<file path="config.mk">
export PLATFORM = ihp-sg13g2
export DESIGN_NAME = mem_bus_arbiter
export DESIGN_NICKNAME = d
export VERILOG_FILES = /design/src/rtl/mem_bus_arbiter.sv
export SDC_FILE = /design/constraint.sdc
export NUM_CORES = 1
export LEC_CHECK = 0
export BUFFER_PORTS_ARGS = -buffer_cell sg13g2_buf_2
export CORE_MARGIN = 22
export CORE_UTILIZATION = 37
export CTS_CLUSTER_SIZE = 4
export DETAILED_ROUTE_END_ITERATION = 7
export HOLD_SLACK_MARGIN = 0.03
export PLACE_DENSITY = 0.81
export REMOVE_ABC_BUFFERS = 1
export SLEW_MARGIN = 20
export SYNTH_ARGS = -nofsm -noshare
export SYNTH_HDL_FRONTEND = slang
export SYNTH_SLANG_ARGS = --single-unit
export TNS_END_PERCENT = 20
</file>
<file path="constraint.sdc">
create_clock -name clk -period 1.46 [get_ports clk]
set_input_delay 0.292 -clock clk [delete_from_list [all_inputs] [get_ports clk]]
set_output_delay 0.292 -clock clk [all_outputs]
set_load 0.03 [all_outputs]
</file>
<file path="src/rtl/mem_bus_arbiter.sv">
// mem_bus_arbiter: two-port arbiter for the single shared data-memory port.
// Port 0 is the CPU MEM stage and port 1 is the loader/DMA engine.
//
// Ports:
//   clk, reset           clock and asynchronous active-low reset
//   p0_* / p1_*          requester ports: req/we/addr/wdata in,
//                        gnt/rvalid/rdata out; p1_lock keeps port 1
//                        in ownership for the next beat
//   cpu_stall            holds IF..MEM while the CPU access is pending
//   mem_*                memory command port; mem_rdata is valid
//                        READ_LAT cycles after the accept cycle
//
// Optional build macro MEM_ARB_PERF_CNT_EN adds the saturating
// conflict_cnt and stall_cnt outputs.
module mem_bus_arbiter #(
    parameter int ADDR_W   = 32,
    parameter int DATA_W   = 32,
    parameter int READ_LAT = 1,
    parameter int MAX_LOCK = 8
) (
    input  logic              clk,
    input  logic              reset,
    input  logic              p0_req,
    input  logic              p0_we,
    input  logic [ADDR_W-1:0] p0_addr,
    input  logic [DATA_W-1:0] p0_wdata,
    output logic              p0_gnt,
    output logic              p0_rvalid,
    output logic [DATA_W-1:0] p0_rdata,
    input  logic              p1_req,
    input  logic              p1_we,
    input  logic [ADDR_W-1:0] p1_addr,
    input  logic [DATA_W-1:0] p1_wdata,
    input  logic              p1_lock,
    output logic              p1_gnt,
    output logic              p1_rvalid,
    output logic [DATA_W-1:0] p1_rdata,
    output logic              cpu_stall,
    output logic              mem_en,
    output logic              mem_we,
    output logic [ADDR_W-1:0] mem_addr,
    output logic [DATA_W-1:0] mem_wdata,
    input  logic [DATA_W-1:0] mem_rdata
`ifdef MEM_ARB_PERF_CNT_EN
    ,
    output logic [15:0]       conflict_cnt,
    output logic [15:0]       stall_cnt
`endif
);

    localparam logic [0:0] IDLE     = 1'b0;
    localparam logic [0:0] RD_WAIT  = 1'b1;
    localparam logic [7:0] LOCK_MAX = 8'(MAX_LOCK);
    localparam logic [1:0] LAT_INIT = 2'(READ_LAT - 1);

    logic [0:0] state_q, state_d;
    logic       last_q, last_d;
    logic       owner_q, owner_d;
    logic [7:0] lock_cnt_q, lock_cnt_d;
    logic [1:0] lat_cnt_q, lat_cnt_d;

    logic run;
    logic accept;
    logic rsp;
    logic win;
    logic sel_we;

    always_comb begin
        // Outputs are forced quiet while reset is held.
        run    = reset;
        // Port 1 wins when alone, when port 0 had the last beat,
        // or when its lock is still within budget.
        win    = p1_req & (~p0_req | ~last_q |
                           (p1_lock & (lock_cnt_q < LOCK_MAX)));
        accept = run & (state_q == IDLE) & (p0_req | p1_req);
        rsp    = run & (state_q == RD_WAIT) & (lat_cnt_q == 2'd0);
        sel_we = win ? p1_we : p0_we;

        p0_gnt    = accept & ~win;
        p1_gnt    = accept & win;
        mem_en    = accept;
        mem_we    = accept & sel_we;
        mem_addr  = accept ? (win ? p1_addr : p0_addr) : '0;
        mem_wdata = accept ? (win ? p1_wdata : p0_wdata) : '0;

        p0_rvalid = rsp & ~owner_q;
        p1_rvalid = rsp & owner_q;
        p0_rdata  = p0_rvalid ? mem_rdata : '0;
        p1_rdata  = p1_rvalid ? mem_rdata : '0;

        cpu_stall = run & p0_req &
                    ~((p0_gnt & p0_we) | p0_rvalid);

        state_d    = state_q;
        last_d     = last_q;
        owner_d    = owner_q;
        lock_cnt_d = lock_cnt_q;
        lat_cnt_d  = lat_cnt_q;

        unique case (state_q)
            IDLE: begin
                if (accept) begin
                    last_d = win;
                    if (win & p1_lock) begin
                        lock_cnt_d = (lock_cnt_q == LOCK_MAX) ?
                                     lock_cnt_q : lock_cnt_q + 8'd1;
                    end else begin
                        lock_cnt_d = 8'd0;
                    end
                    if (!sel_we) begin
                        state_d   = RD_WAIT;
                        owner_d   = win;
                        lat_cnt_d = LAT_INIT;
                    end
                end
            end
            RD_WAIT: begin
                if (lat_cnt_q == 2'd0) begin
                    state_d = IDLE;
                end else begin
                    lat_cnt_d = lat_cnt_q - 2'd1;
                end
            end
        endcase
    end

    always_ff @(posedge clk or negedge reset) begin
        if (!reset) begin
            state_q    <= IDLE;
            last_q     <= 1'b1;
            owner_q    <= 1'b0;
            lock_cnt_q <= 8'd0;
            lat_cnt_q  <= 2'd0;
        end else begin
            state_q    <= state_d;
            last_q     <= last_d;
            owner_q    <= owner_d;
            lock_cnt_q <= lock_cnt_d;
            lat_cnt_q  <= lat_cnt_d;
        end
    end

`ifdef MEM_ARB_PERF_CNT_EN
    logic [15:0] conflict_cnt_q, conflict_cnt_d;
    logic [15:0] stall_cnt_q, stall_cnt_d;

    always_comb begin
        conflict_cnt_d = conflict_cnt_q;
        stall_cnt_d    = stall_cnt_q;
        if ((state_q == IDLE) && p0_req && p1_req &&
            (conflict_cnt_q != 16'hFFFF)) begin
            conflict_cnt_d = conflict_cnt_q + 16'd1;
        end
        if (cpu_stall && (stall_cnt_q != 16'hFFFF)) begin
            stall_cnt_d = stall_cnt_q + 16'd1;
        end
    end

    always_ff @(posedge clk or negedge reset) begin
        if (!reset) begin
            conflict_cnt_q <= 16'd0;
            stall_cnt_q    <= 16'd0;
        end else begin
            conflict_cnt_q <= conflict_cnt_d;
            stall_cnt_q    <= stall_cnt_d;
        end
    end

    assign conflict_cnt = conflict_cnt_q;
    assign stall_cnt    = stall_cnt_q;
`endif

endmodule

</file>
==> results of run 1 <==
## metrics by stage
stage | setup TNS (ns) | hold slack, ns | utilization (%) | setup WS [ns]
5_1_grt | -15.38 | 0.348 | 76.1 | -0.279
3_5_place_dp | -5.38 | 0.311 | 69.5 | -0.117
4_1_cts | -8.58 | 0.327 | 73.8 | -0.166
2_1_floorplan | -93.29 | 0.279 | - | -1.26
3_3_place_gp | -4.49 | 0.297 | 69.5 | -0.138
6_report | -9.33 | 0.328 | 76.1 | -0.208
## critical path, cell delays in order, from the launching register on
cell             delay, ns
sg13g2_dfrbpq_1       0.18
sg13g2_or3_1          0.16
sg13g2_or4_1          0.18
sg13g2_a21o_2         0.18
sg13g2_buf_1          0.10
sg13g2_buf_8          0.08
sg13g2_buf_16         0.07
sg13g2_o21ai_1        0.10
sg13g2_buf_2          0.14
## logic make-up after synthesis
family	share of synthesized area, %
simple gates	43.8
buf+inv	18.2
compound gates	20.4
flops	16.0
xor+xnor	1.10
mux	0.457
## repair_timing
item,CTS,global route
resized for setup,64,34
setup buffers,1,4
pin swaps,24,12
cloned,0,0
endpoints found under the setup margin,109,125
## power breakdown
| group | internal, mW | switching (mW) | total, mW |
|---|---|---|---|
| Clock | 0.0779 | 0.0754 | 0.153 |
| Combinational | 0.864 | 1.08 | 1.94 |
| Sequential | 0.594 | 0.0567 | 0.651 |
| Total | 1.54 | 1.21 | 2.75 |
## how the worst max path moves through the flow
stage	to	from	depth (start not counted)
final	mem_wdata[27]	lock_cnt_q[4]	8
after global routing	mem_wdata[27]	lock_cnt_q[6]	8
after CTS	mem_addr[16]	lock_cnt_q[4]	7
after detailed placement	mem_addr[16]	p1_lock	9
after global placement	mem_addr[28]	p1_req	8
after floorplan	mem_addr[0]	p0_req	4
## area by class of cell
class	instances	area, um2	share of cell area (%)
repair buffers	401	4310	53.7
multi-input cells	263	2630	32.7
flip-flops and latches	13	639	7.96
inverters	73	401	5.00
clock buffers	3	43.5	0.543
clock inverters	1	5.44	0.0679
## synthesized netlist by cell type
| cell | instances |
|---|---|
| sg13g2_a21o_1 | 7 |
| sg13g2_nand3_1 | 3 |
| sg13g2_a21oi_1 | 5 |
| sg13g2_a221oi_1 | 3 |
| sg13g2_buf_4 | 6 |
| sg13g2_or4_1 | 4 |
| sg13g2_xnor2_1 | 3 |
| sg13g2_nor4_2 | 1 |
| sg13g2_mux2_1 | 1 |
| sg13g2_buf_1 | 25 |
| sg13g2_o21ai_1 | 66 |
| sg13g2_nor2_1 | 8 |
| sg13g2_nand3b_1 | 1 |
| sg13g2_or3_1 | 1 |
| sg13g2_a22oi_1 | 3 |
| sg13g2_buf_2 | 6 |
| sg13g2_or2_1 | 2 |
| sg13g2_and4_1 | 1 |
| sg13g2_nand2b_1 | 6 |
| sg13g2_nor4_1 | 4 |
| sg13g2_inv_2 | 1 |
| sg13g2_and2_1 | 65 |
| sg13g2_nand4_1 | 65 |
| sg13g2_dfrbpq_1 | 13 |
| sg13g2_inv_1 | 72 |
| sg13g2_and3_1 | 2 |
| sg13g2_nor3_1 | 3 |
| sg13g2_nand2_1 | 7 |
| sg13g2_nor2b_1 | 2 |
## sequential cells by signal (all words and copies together), names as in the netlist
signal and cells:
last_q 1, owner_q 1, lat_cnt_q 2, lock_cnt_q 8
state_q 1
## metal layers
metal	wire length (um)	up-vias	global-route usage (%)	share of wire (%)
Metal5	64	-	0	0.28
Metal4	1480	11	1.30	6.5
Metal3	10900	246	21.9	48
Metal2	10100	1972	30.7	45
Metal1	-	2057	-	-
## cell usage in the layout, fill, tap and decap left out, types with 4 or more instances in the layout
master	count
sg13g2_a21oi_1	5
sg13g2_buf_2	302
sg13g2_buf_1	45
sg13g2_nand4_1	65
sg13g2_nor4_1	4
sg13g2_nor2_1	8
sg13g2_o21ai_1	66
sg13g2_buf_8	40
sg13g2_or4_1	4
sg13g2_nand2_1	6
sg13g2_inv_1	72
sg13g2_nand2b_1	5
sg13g2_dfrbpq_1	12
sg13g2_a21o_1	6
sg13g2_and2_1	64
sg13g2_buf_4	14
==> flow_summary.html, run 1 <==
<table>
<tr><th>Metric</th><th>Value</th></tr>
<tr><th colspan="2">Synth</th></tr>
<tr><td>Post-synthesis sequential area ratio</td><td>16.0%</td></tr>
<tr><td>Fraction of synthesized cell area taken by the top area cell type</td><td>17.8%</td></tr>
<tr><td>Post-Syn Instances</td><td>386</td></tr>
<tr><td>Mean instance size in the synthesized netlist</td><td>10.3 um2</td></tr>
<tr><td>Synth area leader</td><td>sg13g2_nand4_1</td></tr>
<tr><td>Synth top area cells</td><td>sg13g2_nand4_1 18%, sg13g2_dfrbpq_1 16%, sg13g2_o21ai_1 15%</td></tr>
<tr><td>Yosys warning total</td><td>1</td></tr>
<tr><td>Post-synth design cell area</td><td>3970 um2</td></tr>
<tr><td>Number of storage elements in the synthesis netlist</td><td>13</td></tr>
<tr><td>Library cells used by synthesis</td><td>29</td></tr>
<tr><th colspan="2">Placement</th></tr>
<tr><td>Area after detailed placement</td><td>7320 um2</td></tr>
<tr><td>Total instance count after detailed placement</td><td>745</td></tr>
<tr><td>RD Place Congestion</td><td>0.687</td></tr>
<tr><td>Number of buffers added on ports</td><td>301</td></tr>
<tr><td>HPWL after detailed placement</td><td>18.6 mm</td></tr>
<tr><th colspan="2">STA</th></tr>
<tr><td>Rel. slew slack</td><td>88.5%</td></tr>
<tr><td>Max-fanout violation count</td><td>0</td></tr>
<tr><td>Final min period</td><td>1.67 ns</td></tr>
<tr><td>Number of max-slew violations in the final report</td><td>0</td></tr>
<tr><td>Setup-failing EPs final</td><td>78</td></tr>
<tr><td>Min setup slack post-route</td><td>-0.208 ns</td></tr>
<tr><td>Share of the cycle needed by the critical path after routing</td><td>114%</td></tr>
<tr><td>Maximum clock rate</td><td>599 MHz</td></tr>
<tr><td>Largest clock skew in the final design</td><td>0.00275 ns</td></tr>
<tr><td>Hold violation count in the final report</td><td>0</td></tr>
<tr><td>RSZ-0062 raised after global routing</td><td>true</td></tr>
<tr><td>Worst-Margin Slew</td><td>0.288 ns</td></tr>
<tr><th colspan="2">Critical path</th></tr>
<tr><td>Arrival time worst endpoint</td><td>1.38 ns</td></tr>
<tr><td>R2r worst-path depth</td><td>6</td></tr>
<tr><td>Worst setup path category</td><td>reg -&gt; out</td></tr>
<tr><td>Startpoint of the most critical register-to-register path</td><td>lock_cnt_q[4]</td></tr>
<tr><td>Maximum fanout encountered on the critical timing path</td><td>8</td></tr>
<tr><td>Crit path capture type</td><td>primary output</td></tr>
<tr><td>Sort of element at the start of the critical path</td><td>register</td></tr>
<tr><td>Worst Path Required</td><td>1.17 ns</td></tr>
<tr><td>R2R Path End</td><td>state_q</td></tr>
<tr><td>Reg2reg setup slack</td><td>0.25 ns</td></tr>
<tr><th colspan="2">Worst hold path</th></tr>
<tr><td>Hold Path Depth</td><td>2</td></tr>
<tr><td>Path category of the worst min-delay check</td><td>reg -&gt; reg</td></tr>
<tr><td>Hold Crit Endpoint</td><td>lat_cnt_q[1]</td></tr>
<tr><td>Worst Min Path Start</td><td>lat_cnt_q[1]</td></tr>
<tr><th colspan="2">Global route</th></tr>
<tr><td>Number of antenna violations at the first check in global routing</td><td>0</td></tr>
<tr><td>Global-route wire length before repair</td><td>31.2 mm</td></tr>
<tr><td>Number of global-route vias before repair</td><td>3,947</td></tr>
<tr><td>Tot GR Track Use</td><td>13.2%</td></tr>
<tr><td>Gr ovfl total</td><td>0</td></tr>
<tr><td>Pin count of the biggest net entering global routing</td><td>9</td></tr>
<tr><th colspan="2">Floorplan</th></tr>
<tr><td>Number of tapcells</td><td>0</td></tr>
<tr><td>Row count</td><td>27</td></tr>
<tr><td>Floorplan die width</td><td>148 um</td></tr>
<tr><td>Io pins</td><td>302</td></tr>
<tr><td>Standard cell core area</td><td>10,500 um2</td></tr>
<tr><td>Die footprint</td><td>21,800 um2</td></tr>
<tr><td>Initial core utilization</td><td>37.7%</td></tr>
<tr><td>Chip height</td><td>148 um</td></tr>
<tr><th colspan="2">Finish</th></tr>
<tr><td>Share of layout cells above drive strength 1</td><td>48.9%</td></tr>
<tr><td>Final-stage net count</td><td>922</td></tr>
<tr><td>Cell area after layout</td><td>8020 um2</td></tr>
<tr><td>Area Growth Syn to Fin</td><td>102%</td></tr>
<tr><td>Filler cell count in the final layout</td><td>490</td></tr>
<tr><td>Number of diodes added for antenna fixing</td><td>0</td></tr>
<tr><td>Number of cells in the finished layout apart from fillers</td><td>754</td></tr>
<tr><th colspan="2">Clock network</th></tr>
<tr><td>Number of buffers inserted during clock tree synthesis</td><td>3</td></tr>
<tr><td>Clk Tree Root Cell</td><td>sg13g2_buf_4</td></tr>
<tr><td>CTS max path bufs</td><td>2</td></tr>
<tr><td>CTS hold repair buffers</td><td>0</td></tr>
<tr><td>Clock input transition at the sequential cells of the worst setup and hold paths</td><td>0.05 ns</td></tr>
<tr><td>Maximum level of the CTS H-tree</td><td>1</td></tr>
<tr><td>TritonCTS Sinks</td><td>13</td></tr>
<tr><td>Later-pin clock latency in the skew report</td><td>0.17 ns</td></tr>
<tr><td>TritonCTS clock tree</td><td>done</td></tr>
<tr><th colspan="2">Run status</th></tr>
<tr><td>Result of the run</td><td>complete, but fails checks</td></tr>
<tr><td>Violated checks</td><td>setup timing</td></tr>
<tr><th colspan="2">Job</th></tr>
<tr><td>Maximum Capacitance Violations</td><td>0</td></tr>
<tr><th colspan="2">Power and ir drop</th></tr>
<tr><td>Total power after layout</td><td>2.75 mW</td></tr>
<tr><td>Pwr Density</td><td>342 nW/um2</td></tr>
<tr><td>Leakage power figure</td><td>240 nW</td></tr>
<tr><td>Maximum VDD drop</td><td>6.82 mV</td></tr>
<tr><th colspan="2">Routing</th></tr>
<tr><td>Via count</td><td>4,286</td></tr>
<tr><td>Routed wire per std cell</td><td>30.0 um</td></tr>
<tr><td>Drt first-iter violations</td><td>302</td></tr>
<tr><td>Antenna-violating nets left</td><td>0</td></tr>
<tr><td>Total length of routed wires</td><td>22.6 mm</td></tr>
<tr><td># DRC</td><td>0</td></tr>
<tr><td>Average via count per standard cell</td><td>5.68</td></tr>
<tr><td>Detailed-routing iteration count for the pre-antenna-repair pass</td><td>5</td></tr>
</table>
Note: power is estimated with default switching activity, not from simulation.
==> run 2, diff against run 1 <==
--- a/config.mk
+++ b/config.mk
@@ -12,7 +12,6 @@
 export DETAILED_ROUTE_END_ITERATION = 7
 export HOLD_SLACK_MARGIN = 0.03
 export PLACE_DENSITY = 0.81
-export REMOVE_ABC_BUFFERS = 1
 export SLEW_MARGIN = 20
 export SYNTH_ARGS = -nofsm -noshare
 export SYNTH_HDL_FRONTEND = slang
==> flow_summary.html, run 2 (synthesis results as in run 1) <==
<table>
<tr><th>Metric</th><th>Value</th></tr>
<tr><th colspan="2">Run status</th></tr>
<tr><td>Result of the run</td><td>complete, but fails checks</td></tr>
<tr><td>Violated checks</td><td>setup timing</td></tr>
<tr><th colspan="2">Power and ir drop</th></tr>
<tr><td>Sequential group share of total power</td><td>23.6% (about the same)</td></tr>
<tr><td>Pwr Density</td><td>350 nW/um2 (+2.3%)</td></tr>
<tr><td>Logic pwr share</td><td>70.6% (about the same)</td></tr>
<tr><td>Leakage power figure</td><td>238 nW (-0.66%)</td></tr>
<tr><td>Reported net switching power</td><td>1.22 mW (+0.83%)</td></tr>
<tr><td>Internal power component</td><td>1.55 mW (+0.88%)</td></tr>
<tr><td>Share of total power in the clock network</td><td>5.8% (+0.2 points)</td></tr>
<tr><td>Maximum VDD drop</td><td>4.77 mV (-30%)</td></tr>
<tr><td>Fraction of power spent switching nets</td><td>44.0% (about the same)</td></tr>
<tr><th colspan="2">Floorplan</th></tr>
<tr><td>Standard cell core area</td><td>10,500 um2 (unchanged)</td></tr>
<tr><td>Chip height</td><td>148 um (unchanged)</td></tr>
<tr><td>Row count</td><td>27 (unchanged)</td></tr>
<tr><td>Number of tapcells</td><td>0 (unchanged)</td></tr>
<tr><td>Initial core utilization</td><td>37.7% (unchanged)</td></tr>
<tr><td>Die footprint</td><td>21,800 um2 (unchanged)</td></tr>
<tr><td>Io pins</td><td>302 (unchanged)</td></tr>
<tr><td>Floorplan die width</td><td>148 um (unchanged)</td></tr>
<tr><th colspan="2">Clock network</th></tr>
<tr><td>Later-pin clock latency in the skew report</td><td>0.18 ns (about the same)</td></tr>
<tr><td>CTS max path bufs</td><td>2 (unchanged)</td></tr>
<tr><td>Clk Tree Root Cell</td><td>sg13g2_buf_4</td></tr>
<tr><td>Number of buffers inserted during clock tree synthesis</td><td>3 (unchanged)</td></tr>
<tr><td>Maximum level of the CTS H-tree</td><td>1 (unchanged)</td></tr>
<tr><td>TritonCTS Sinks</td><td>13 (unchanged)</td></tr>
<tr><td>Clock input transition at the sequential cells of the worst setup and hold paths</td><td>0.05 ns (about the same)</td></tr>
<tr><td>TritonCTS clock tree</td><td>done</td></tr>
<tr><th colspan="2">Routing</th></tr>
<tr><td>Antenna-violating nets left</td><td>0 (unchanged)</td></tr>
<tr><td>Average via count per standard cell</td><td>5.63 (-0.99%)</td></tr>
<tr><td>Detailed-routing iteration count for the pre-antenna-repair pass</td><td>4 (-1)</td></tr>
<tr><td>Drt first-iter violations</td><td>362 (+20%)</td></tr>
<tr><td>Routed wire per std cell</td><td>29.4 um (-2.1%)</td></tr>
<tr><td>Via count</td><td>4,210 (-1.8%)</td></tr>
<tr><td>Total length of routed wires</td><td>22.0 mm (-2.9%)</td></tr>
<tr><td># DRC</td><td>0 (unchanged)</td></tr>
<tr><th colspan="2">Placement</th></tr>
<tr><td>Total instance count after detailed placement</td><td>740 (-0.67%)</td></tr>
<tr><td>Number of buffers added on ports</td><td>301 (unchanged)</td></tr>
<tr><td>Dpl ws</td><td>-0.123 ns (-0.00567 ns)</td></tr>
<tr><td>RD Place Congestion</td><td>0.645 (-6.1%)</td></tr>
<tr><td>HPWL after detailed placement</td><td>18.6 mm (-0.34%)</td></tr>
<tr><th colspan="2">Global route</th></tr>
<tr><td>Tot GR Track Use</td><td>12.3% (-0.85 points)</td></tr>
<tr><td>Number of antenna violations at the first check in global routing</td><td>0 (unchanged)</td></tr>
<tr><td>Global-route wire length before repair</td><td>29.6 mm (-5.1%)</td></tr>
<tr><td>Pin count of the biggest net entering global routing</td><td>9 (unchanged)</td></tr>
<tr><td>Number of global-route vias before repair</td><td>3,879 (-1.7%)</td></tr>
<tr><td>Gr ovfl total</td><td>0 (unchanged)</td></tr>
<tr><th colspan="2">Finish</th></tr>
<tr><td>Most used cells in the layout excluding fill and tap cells</td><td>309 x sg13g2_buf_2, 72 x sg13g2_inv_1, 66 x sg13g2_o21ai_1</td></tr>
<tr><td>Area Growth Syn to Fin</td><td>99.2%</td></tr>
<tr><td>Max FFs per register</td><td>8 (unchanged)</td></tr>
<tr><td>Number of diodes added for antenna fixing</td><td>0 (unchanged)</td></tr>
<tr><td>Most common library cell in the layout ignoring fill and taps</td><td>sg13g2_buf_2</td></tr>
<tr><td>Biggest register</td><td>lock_cnt_q</td></tr>
<tr><td>Number of cells in the finished layout apart from fillers</td><td>748 (-0.80%)</td></tr>
<tr><td>Top Registers</td><td>lock_cnt_q (8), lat_cnt_q (2)</td></tr>
<tr><td>Share of layout cells above drive strength 1</td><td>48.9% (about the same)</td></tr>
<tr><td>Final-stage net count</td><td>916 (-0.65%)</td></tr>
<tr><th colspan="2">Critical path</th></tr>
<tr><td>Worst path top cell family by delay</td><td>simple AND/OR/NAND/NOR gates</td></tr>
<tr><td>Sort of element at the start of the critical path</td><td>register</td></tr>
<tr><td>Crit path capture type</td><td>primary output</td></tr>
<tr><td>Largest stage delay, worst path</td><td>0.19 ns (about the same)</td></tr>
<tr><td>Critical Path, Cell by Cell</td><td>or3_1, or4_1, a21o_2, buf_8, buf_8, o21ai_1, buf_2</td></tr>
<tr><td>Worst setup path category</td><td>reg -&gt; out</td></tr>
<tr><td>Slowest stage cell, crit path</td><td>sg13g2_a21o_2</td></tr>
<tr><td>Buffers &amp; Inverters on Critical Path</td><td>3 (-1)</td></tr>
<tr><td>Library cell appearing most often on the critical path</td><td>sg13g2_buf_8</td></tr>
<tr><td>Arrival time worst endpoint</td><td>1.36 ns (-0.02 ns)</td></tr>
<tr><td>Maximum fanout encountered on the critical timing path</td><td>7 (-1)</td></tr>
<tr><td>Worst Path Required</td><td>1.17 ns (about the same)</td></tr>
<tr><th colspan="2">STA</th></tr>
<tr><td>Rel. slew slack</td><td>87.5% (-1.0 points)</td></tr>
<tr><td>Max-fanout violation count</td><td>0 (unchanged)</td></tr>
<tr><td>Worst-Margin Slew</td><td>0.313 ns (+0.0255 ns)</td></tr>
<tr><td>RSZ-0062 raised after global routing</td><td>true</td></tr>
<tr><td>Min setup slack post-route</td><td>-0.193 ns (+0.0153 ns)</td></tr>
<tr><td>Number of max-slew violations in the final report</td><td>0 (unchanged)</td></tr>
<tr><td>Final min period</td><td>1.65 ns (-0.0152 ns)</td></tr>
<tr><td>Maximum clock rate</td><td>605 MHz (+0.92%)</td></tr>
<tr><td>Share of the cycle needed by the critical path after routing</td><td>113% (-1.0 points)</td></tr>
<tr><td>Setup-failing EPs final</td><td>68 (-13%)</td></tr>
<tr><td>Hold violation count in the final report</td><td>0 (unchanged)</td></tr>
<tr><td>Largest clock skew in the final design</td><td>0.00508 ns (+0.00232 ns)</td></tr>
<tr><th colspan="2">Synth</th></tr>
<tr><td>Syn nets</td><td>553</td></tr>
<tr><th colspan="2">Job</th></tr>
<tr><td>Maximum Capacitance Violations</td><td>0 (unchanged)</td></tr>
<tr><th colspan="2">Worst hold path</th></tr>
<tr><td>Path category of the worst min-delay check</td><td>reg -&gt; reg</td></tr>
</table>
run 2: cell count changes in the layout (fill, tap and decap cells not counted), sizes merged:
cell  delta
buf      -6
run 2: final cells by class:
type / instances / area, um2
timing repair buffer: 395 / 4200
inverter: 73 / 405
fill: 526 / 2620
sequential: 13 / 639
clock inverter: 1 / 5.44
multi-input combinational: 263 / 2620
clock buffer: 3 / 43.5
run 2: power groups by stage:
stage / registers, mW / logic, mW / clock network, mW
floorplan: 0.645 / 0.942 / 0
global placement: 0.648 / 1.68 / 0
detailed placement: 0.655 / 1.72 / 0
CTS: 0.647 / 1.81 / 0.165
global route: 0.657 / 2.06 / 0.177
finish: 0.654 / 1.95 / 0.161
run 2: stage by stage:
step	area [um2]	util (%)	TNS (ns)	power, mW	hold slack [ns]
4_1_cts	7540	71.6	-9.76	2.63	0.328
2_1_floorplan	3970	-	-2.30	1.59	0.279
3_5_place_dp	7310	69.4	-3.63	2.37	0.314
6_report	7910	75.1	-10.47	2.77	0.325
5_1_grt	7910	75.1	-14.35	2.90	0.342
3_3_place_gp	7310	69.4	-2.30	2.33	0.293
run 2: per-layer routing:
layer	wire [um]	up-vias	GRT usage, %
Metal5	46	-	0
Metal4	1070	4	0.150
Metal2	12500	1964	34.4
Metal1	-	2054	-
Metal3	8300	188	17.0
run 2: what timing repair did:
action,in CTS,in global routing
gates resized for setup,24,44
setup buffers,3,1
pin swaps,8,15
setup endpoints to repair,89,123
hold buffers,0,0
cloned,0,0
run 2: worst paths after layout:
| kind | startpoint | cells past startpoint | endpoint | slack (ns) |
|---|---|---|---|---|
| worst min register to register | lat_cnt_q[1] | 2 | lat_cnt_q[1] | 0.32 |
| worst min-delay path | lat_cnt_q[1] | 2 | lat_cnt_q[1] | 0.32 |
| max in group asynchronous | reset | 4 | lock_cnt_q[0] | 0.60 |
| worst max-delay path | lock_cnt_q[4] | 7 | mem_wdata[11] | -0.19 |
| min in group asynchronous | reset | 3 | lat_cnt_q[0] | 0.63 |
| worst max register to register | lock_cnt_q[4] | 8 | state_q | 0.05 |
run 2: worst min-delay path, cell delays in order (launching register included):
cell and delay [ns]:
sg13g2_dfrbpq_1 0.21, sg13g2_nand2_1 0.05, sg13g2_a21oi_1 0.04
==> run 3, diff against run 2 <==
--- a/config.mk
+++ b/config.mk
@@ -11,7 +11,7 @@
 export CTS_CLUSTER_SIZE = 4
 export DETAILED_ROUTE_END_ITERATION = 7
 export HOLD_SLACK_MARGIN = 0.03
-export PLACE_DENSITY = 0.81
+export PLACE_DENSITY_LB_ADDON = 0.08
 export SLEW_MARGIN = 20
 export SYNTH_ARGS = -nofsm -noshare
 export SYNTH_HDL_FRONTEND = slang
==> constraint.sdc (replaced) <==
create_clock -name clk -period 1.7 [get_ports clk]
set_input_delay 0.34 -clock clk [delete_from_list [all_inputs] [get_ports clk]]
set_output_delay 0.34 -clock clk [all_outputs]
set_load 0.03 [all_outputs]
==> flow_summary.html, run 3 (synthesis results as in run 1) <==
<table>
<tr><th>Metric</th><th>Value</th></tr>
<tr><th colspan="2">Run status</th></tr>
<tr><td>Result of the run</td><td>finished, final reports clean</td></tr>
<tr><th colspan="2">STA</th></tr>
<tr><td>Hold violation count in the final report</td><td>0 (unchanged)</td></tr>
<tr><td>Final min period</td><td>1.67 ns</td></tr>
<tr><td>Maximum clock rate</td><td>600 MHz</td></tr>
<tr><td>Setup-failing EPs final</td><td>0 (-100%)</td></tr>
<tr><td>Worst-Margin Slew</td><td>0.302 ns (-0.0112 ns)</td></tr>
<tr><td>Rel. slew slack</td><td>88.0% (+0.45 points)</td></tr>
<tr><td>Share of the cycle needed by the critical path after routing</td><td>98.1%</td></tr>
<tr><td>Smallest hold slack</td><td>0.320 ns (-0.00471 ns)</td></tr>
<tr><td>Largest clock skew in the final design</td><td>0.0103 ns (+0.00518 ns)</td></tr>
<tr><td>Max-fanout violation count</td><td>0 (unchanged)</td></tr>
<tr><td>Number of max-slew violations in the final report</td><td>0 (unchanged)</td></tr>
<tr><td>RSZ-0062 raised after global routing</td><td>true</td></tr>
<tr><th colspan="2">Power and ir drop</th></tr>
<tr><td>Fraction of power spent switching nets</td><td>44.9% (+0.90 points)</td></tr>
<tr><td>Reported net switching power</td><td>0.991 mW (-19%)</td></tr>
<tr><td>Share of total power in the clock network</td><td>6.3% (+0.5 points)</td></tr>
<tr><td>Leakage power figure</td><td>257 nW (+7.7%)</td></tr>
<tr><td>Internal power component</td><td>1.21 mW (-22%)</td></tr>
<tr><td>Maximum VDD drop</td><td>5.18 mV (+8.7%)</td></tr>
<tr><td>Total power after layout</td><td>2.21 mW (-20%)</td></tr>
<tr><td>Pwr Density</td><td>300 nW/um2 (-14%)</td></tr>
<tr><td>Logic pwr share</td><td>68.1% (-2.5 points)</td></tr>
<tr><td>Sequential group share of total power</td><td>25.6% (+2.0 points)</td></tr>
<tr><th colspan="2">Synth</th></tr>
<tr><td>Syn nets</td><td>553 (unchanged)</td></tr>
<tr><th colspan="2">Finish</th></tr>
<tr><td>Most used cells in the layout excluding fill and tap cells</td><td>319 x sg13g2_buf_2, 73 x sg13g2_inv_1, 66 x sg13g2_o21ai_1</td></tr>
<tr><td>Max FFs per register</td><td>8 (unchanged)</td></tr>
<tr><td>Multi-input gate area in the final layout</td><td>2620 um2 (+0.14%)</td></tr>
<tr><td>Biggest register</td><td>lock_cnt_q</td></tr>
<tr><td>Filler cell count in the final layout</td><td>570 (+8.4%)</td></tr>
<tr><td>Final-stage net count</td><td>900 (-1.7%)</td></tr>
<tr><td>Area occupied by registers</td><td>642 um2 (+0.57%)</td></tr>
<tr><td>Final core occ</td><td>69.9% (-5.2 points)</td></tr>
<tr><td>Most common library cell in the layout ignoring fill and taps</td><td>sg13g2_buf_2</td></tr>
<tr><td>Share of layout cells above drive strength 1</td><td>48.2% (-0.71 points)</td></tr>
<tr><td>Top Registers</td><td>lock_cnt_q (8), lat_cnt_q (2)</td></tr>
<tr><td>Number of diodes added for antenna fixing</td><td>0 (unchanged)</td></tr>
<tr><td>Area Growth Syn to Fin</td><td>85.5%</td></tr>
<tr><th colspan="2">Clock network</th></tr>
<tr><td>TritonCTS clock tree</td><td>done</td></tr>
<tr><td>Clock input transition at the sequential cells of the worst setup and hold paths</td><td>0.06 ns (about the same)</td></tr>
<tr><td>CTS max path bufs</td><td>2 (unchanged)</td></tr>
<tr><td>TritonCTS Sinks</td><td>13 (unchanged)</td></tr>
<tr><td>Number of buffers inserted during clock tree synthesis</td><td>3 (unchanged)</td></tr>
<tr><td>Later-pin clock latency in the skew report</td><td>0.18 ns (about the same)</td></tr>
<tr><td>Clk Tree Root Cell</td><td>sg13g2_buf_4</td></tr>
<tr><td>Maximum level of the CTS H-tree</td><td>1 (unchanged)</td></tr>
<tr><td>CTS hold repair buffers</td><td>0 (unchanged)</td></tr>
<tr><th colspan="2">Floorplan</th></tr>
<tr><td>Io pins</td><td>302 (unchanged)</td></tr>
<tr><td>Die footprint</td><td>21,800 um2 (unchanged)</td></tr>
<tr><td>Initial core utilization</td><td>37.7% (unchanged)</td></tr>
<tr><td>Floorplan die width</td><td>148 um (unchanged)</td></tr>
<tr><td>Number of tapcells</td><td>0 (unchanged)</td></tr>
<tr><td>Row count</td><td>27 (unchanged)</td></tr>
<tr><td>Chip height</td><td>148 um (unchanged)</td></tr>
<tr><td>Standard cell core area</td><td>10,500 um2 (unchanged)</td></tr>
<tr><th colspan="2">Critical path</th></tr>
<tr><td>Sort of element at the start of the critical path</td><td>register</td></tr>
<tr><td>Worst Path Required</td><td>1.36 ns (+0.19 ns)</td></tr>
<tr><td>Slowest stage cell, crit path</td><td>sg13g2_dfrbpq_2</td></tr>
<tr><td>Reg2reg setup slack</td><td>0.44 ns (+0.39 ns)</td></tr>
<tr><td>R2R Path End</td><td>lock_cnt_q[0]</td></tr>
<tr><td>Startpoint of the most critical register-to-register path</td><td>lock_cnt_q[4]</td></tr>
<tr><td>Worst path top cell family by delay</td><td>simple AND/OR/NAND/NOR gates</td></tr>
<tr><td>Buffers &amp; Inverters on Critical Path</td><td>3 (unchanged)</td></tr>
<tr><td>Maximum fanout encountered on the critical timing path</td><td>8 (+1)</td></tr>
<tr><td>Critical Path, Cell by Cell</td><td>or3_1, or4_1, a21o_1, buf_8, buf_4, o21ai_1, buf_2</td></tr>
<tr><td>Arrival time worst endpoint</td><td>1.33 ns (-0.03 ns)</td></tr>
<tr><td>Crit path capture type</td><td>primary output</td></tr>
<tr><td>Worst setup path category</td><td>reg -&gt; out</td></tr>
<tr><td>Largest stage delay, worst path</td><td>0.19 ns (about the same)</td></tr>
<tr><td>R2r worst-path depth</td><td>7 (-1)</td></tr>
<tr><th colspan="2">Routing</th></tr>
<tr><td>Detailed-routing iteration count for the pre-antenna-repair pass</td><td>4 (unchanged)</td></tr>
<tr><td>Average via count per standard cell</td><td>5.46 (-2.9%)</td></tr>
<tr><td>Antenna-violating nets left</td><td>0 (unchanged)</td></tr>
<tr><td>Total length of routed wires</td><td>20.8 mm (-5.5%)</td></tr>
<tr><td># DRC</td><td>0 (unchanged)</td></tr>
<tr><td>Drt first-iter violations</td><td>256 (-29%)</td></tr>
<tr><td>Routed wire per std cell</td><td>28.4 um (-3.4%)</td></tr>
<tr><td>Via count</td><td>3,999 (-5.0%)</td></tr>
<tr><th colspan="2">Global route</th></tr>
<tr><td>Number of global-route vias before repair</td><td>3,803 (-2.0%)</td></tr>
<tr><td>Tot GR Track Use</td><td>12.2% (-0.16 points)</td></tr>
<tr><td>Gr ovfl total</td><td>0 (unchanged)</td></tr>
<tr><td>Global-route wire length before repair</td><td>29.1 mm (-1.7%)</td></tr>
<tr><td>Number of antenna violations at the first check in global routing</td><td>0 (unchanged)</td></tr>
<tr><td>Pin count of the biggest net entering global routing</td><td>9 (unchanged)</td></tr>
<tr><th colspan="2">Placement</th></tr>
<tr><td>Number of buffers added on ports</td><td>301 (unchanged)</td></tr>
<tr><td>HPWL after detailed placement</td><td>18.5 mm (-0.26%)</td></tr>
<tr><td>RD Place Congestion</td><td>0.666 (+3.3%)</td></tr>
<tr><th colspan="2">Worst hold path</th></tr>
<tr><td>Hold Crit Endpoint</td><td>lat_cnt_q[0]</td></tr>
<tr><td>Path category of the worst min-delay check</td><td>reg -&gt; reg</td></tr>
<tr><td>Worst Min Path Start</td><td>state_q</td></tr>
<tr><td>Hold Path Depth</td><td>1 (-1)</td></tr>
<tr><th colspan="2">Job</th></tr>
<tr><td>Maximum Capacitance Violations</td><td>0 (unchanged)</td></tr>
</table>
[run 3: changes by cell type in the layout (fill, tap and decap cells not counted), moves of 2 or more]
cell	before	now
sg13g2_buf_8	34	17
sg13g2_buf_1	39	37
sg13g2_buf_4	12	9
sg13g2_buf_16	4	0
sg13g2_dfrbpq_2	1	3
sg13g2_dfrbpq_1	12	10
sg13g2_buf_2	309	319
[run 3: area by class of cell]
| type | instances | share of cell area [%] |
|---|---|---|
| Inverter | 73 | 5.47 |
| Sequential cell | 13 | 8.72 |
| Clock buffer | 3 | 0.591 |
| Timing Repair Buffer | 379 | 49.6 |
| Clock inverter | 1 | 0.0739 |
| Multi-Input combinational cell | 263 | 35.6 |
[run 3: metal layers]
metal   GRT usage, %  share of wire [%]  wire length, um
Metal2          30.4                 51            10500
Metal3          19.4                 45             9350
Metal4         0.257                4.2              864
Metal5             0                  0                0
[run 3: what timing repair did]
| item | in CTS | in global routing |
|---|---|---|
| resized for setup | 16 | 20 |
| setup buffers | 2 | 2 |
| endpoints found under the setup margin | 60 | 67 |
| pin swaps | 5 | 12 |
[run 3: power by group through the flow]
stage | sequential [mW] | combinational (mW) | clock, mW
after floorplan | 0.554 | 0.809 | 0
after global placement | 0.566 | 1.42 | 0
after detailed placement | 0.569 | 1.44 | 0
after CTS | 0.561 | 1.47 | 0.141
after global routing | 0.574 | 1.60 | 0.152
final | 0.565 | 1.50 | 0.140
[run 3: metrics by stage]
stage / area [um2] / setup TNS, ns / instances / setup slack, ns
3_3_place_gp: 7160 / 0 / 724 / 0.0464
2_1_floorplan: 3970 / 0 / 386 / 0.101
6_report: 7360 / 0 / 732 / 0.0323
3_5_place_dp: 7160 / 0 / 724 / 0.000920
4_1_cts: 7280 / 0 / 730 / 0.0107
5_1_grt: 7360 / -0.650 / 732 / -0.0295
[run 3: worst max-delay path by stage]
stage                   from             to  cells past startpoint
3_3_place_gp           reset   mem_wdata[0]                      9
4_1_cts               p0_req  mem_wdata[17]                      8
3_5_place_dp          p0_req  mem_wdata[17]                      8
2_1_floorplan         p1_req   mem_addr[13]                      7
6_report       lock_cnt_q[4]   mem_addr[27]                      7
5_1_grt        lock_cnt_q[4]   mem_addr[27]                      7
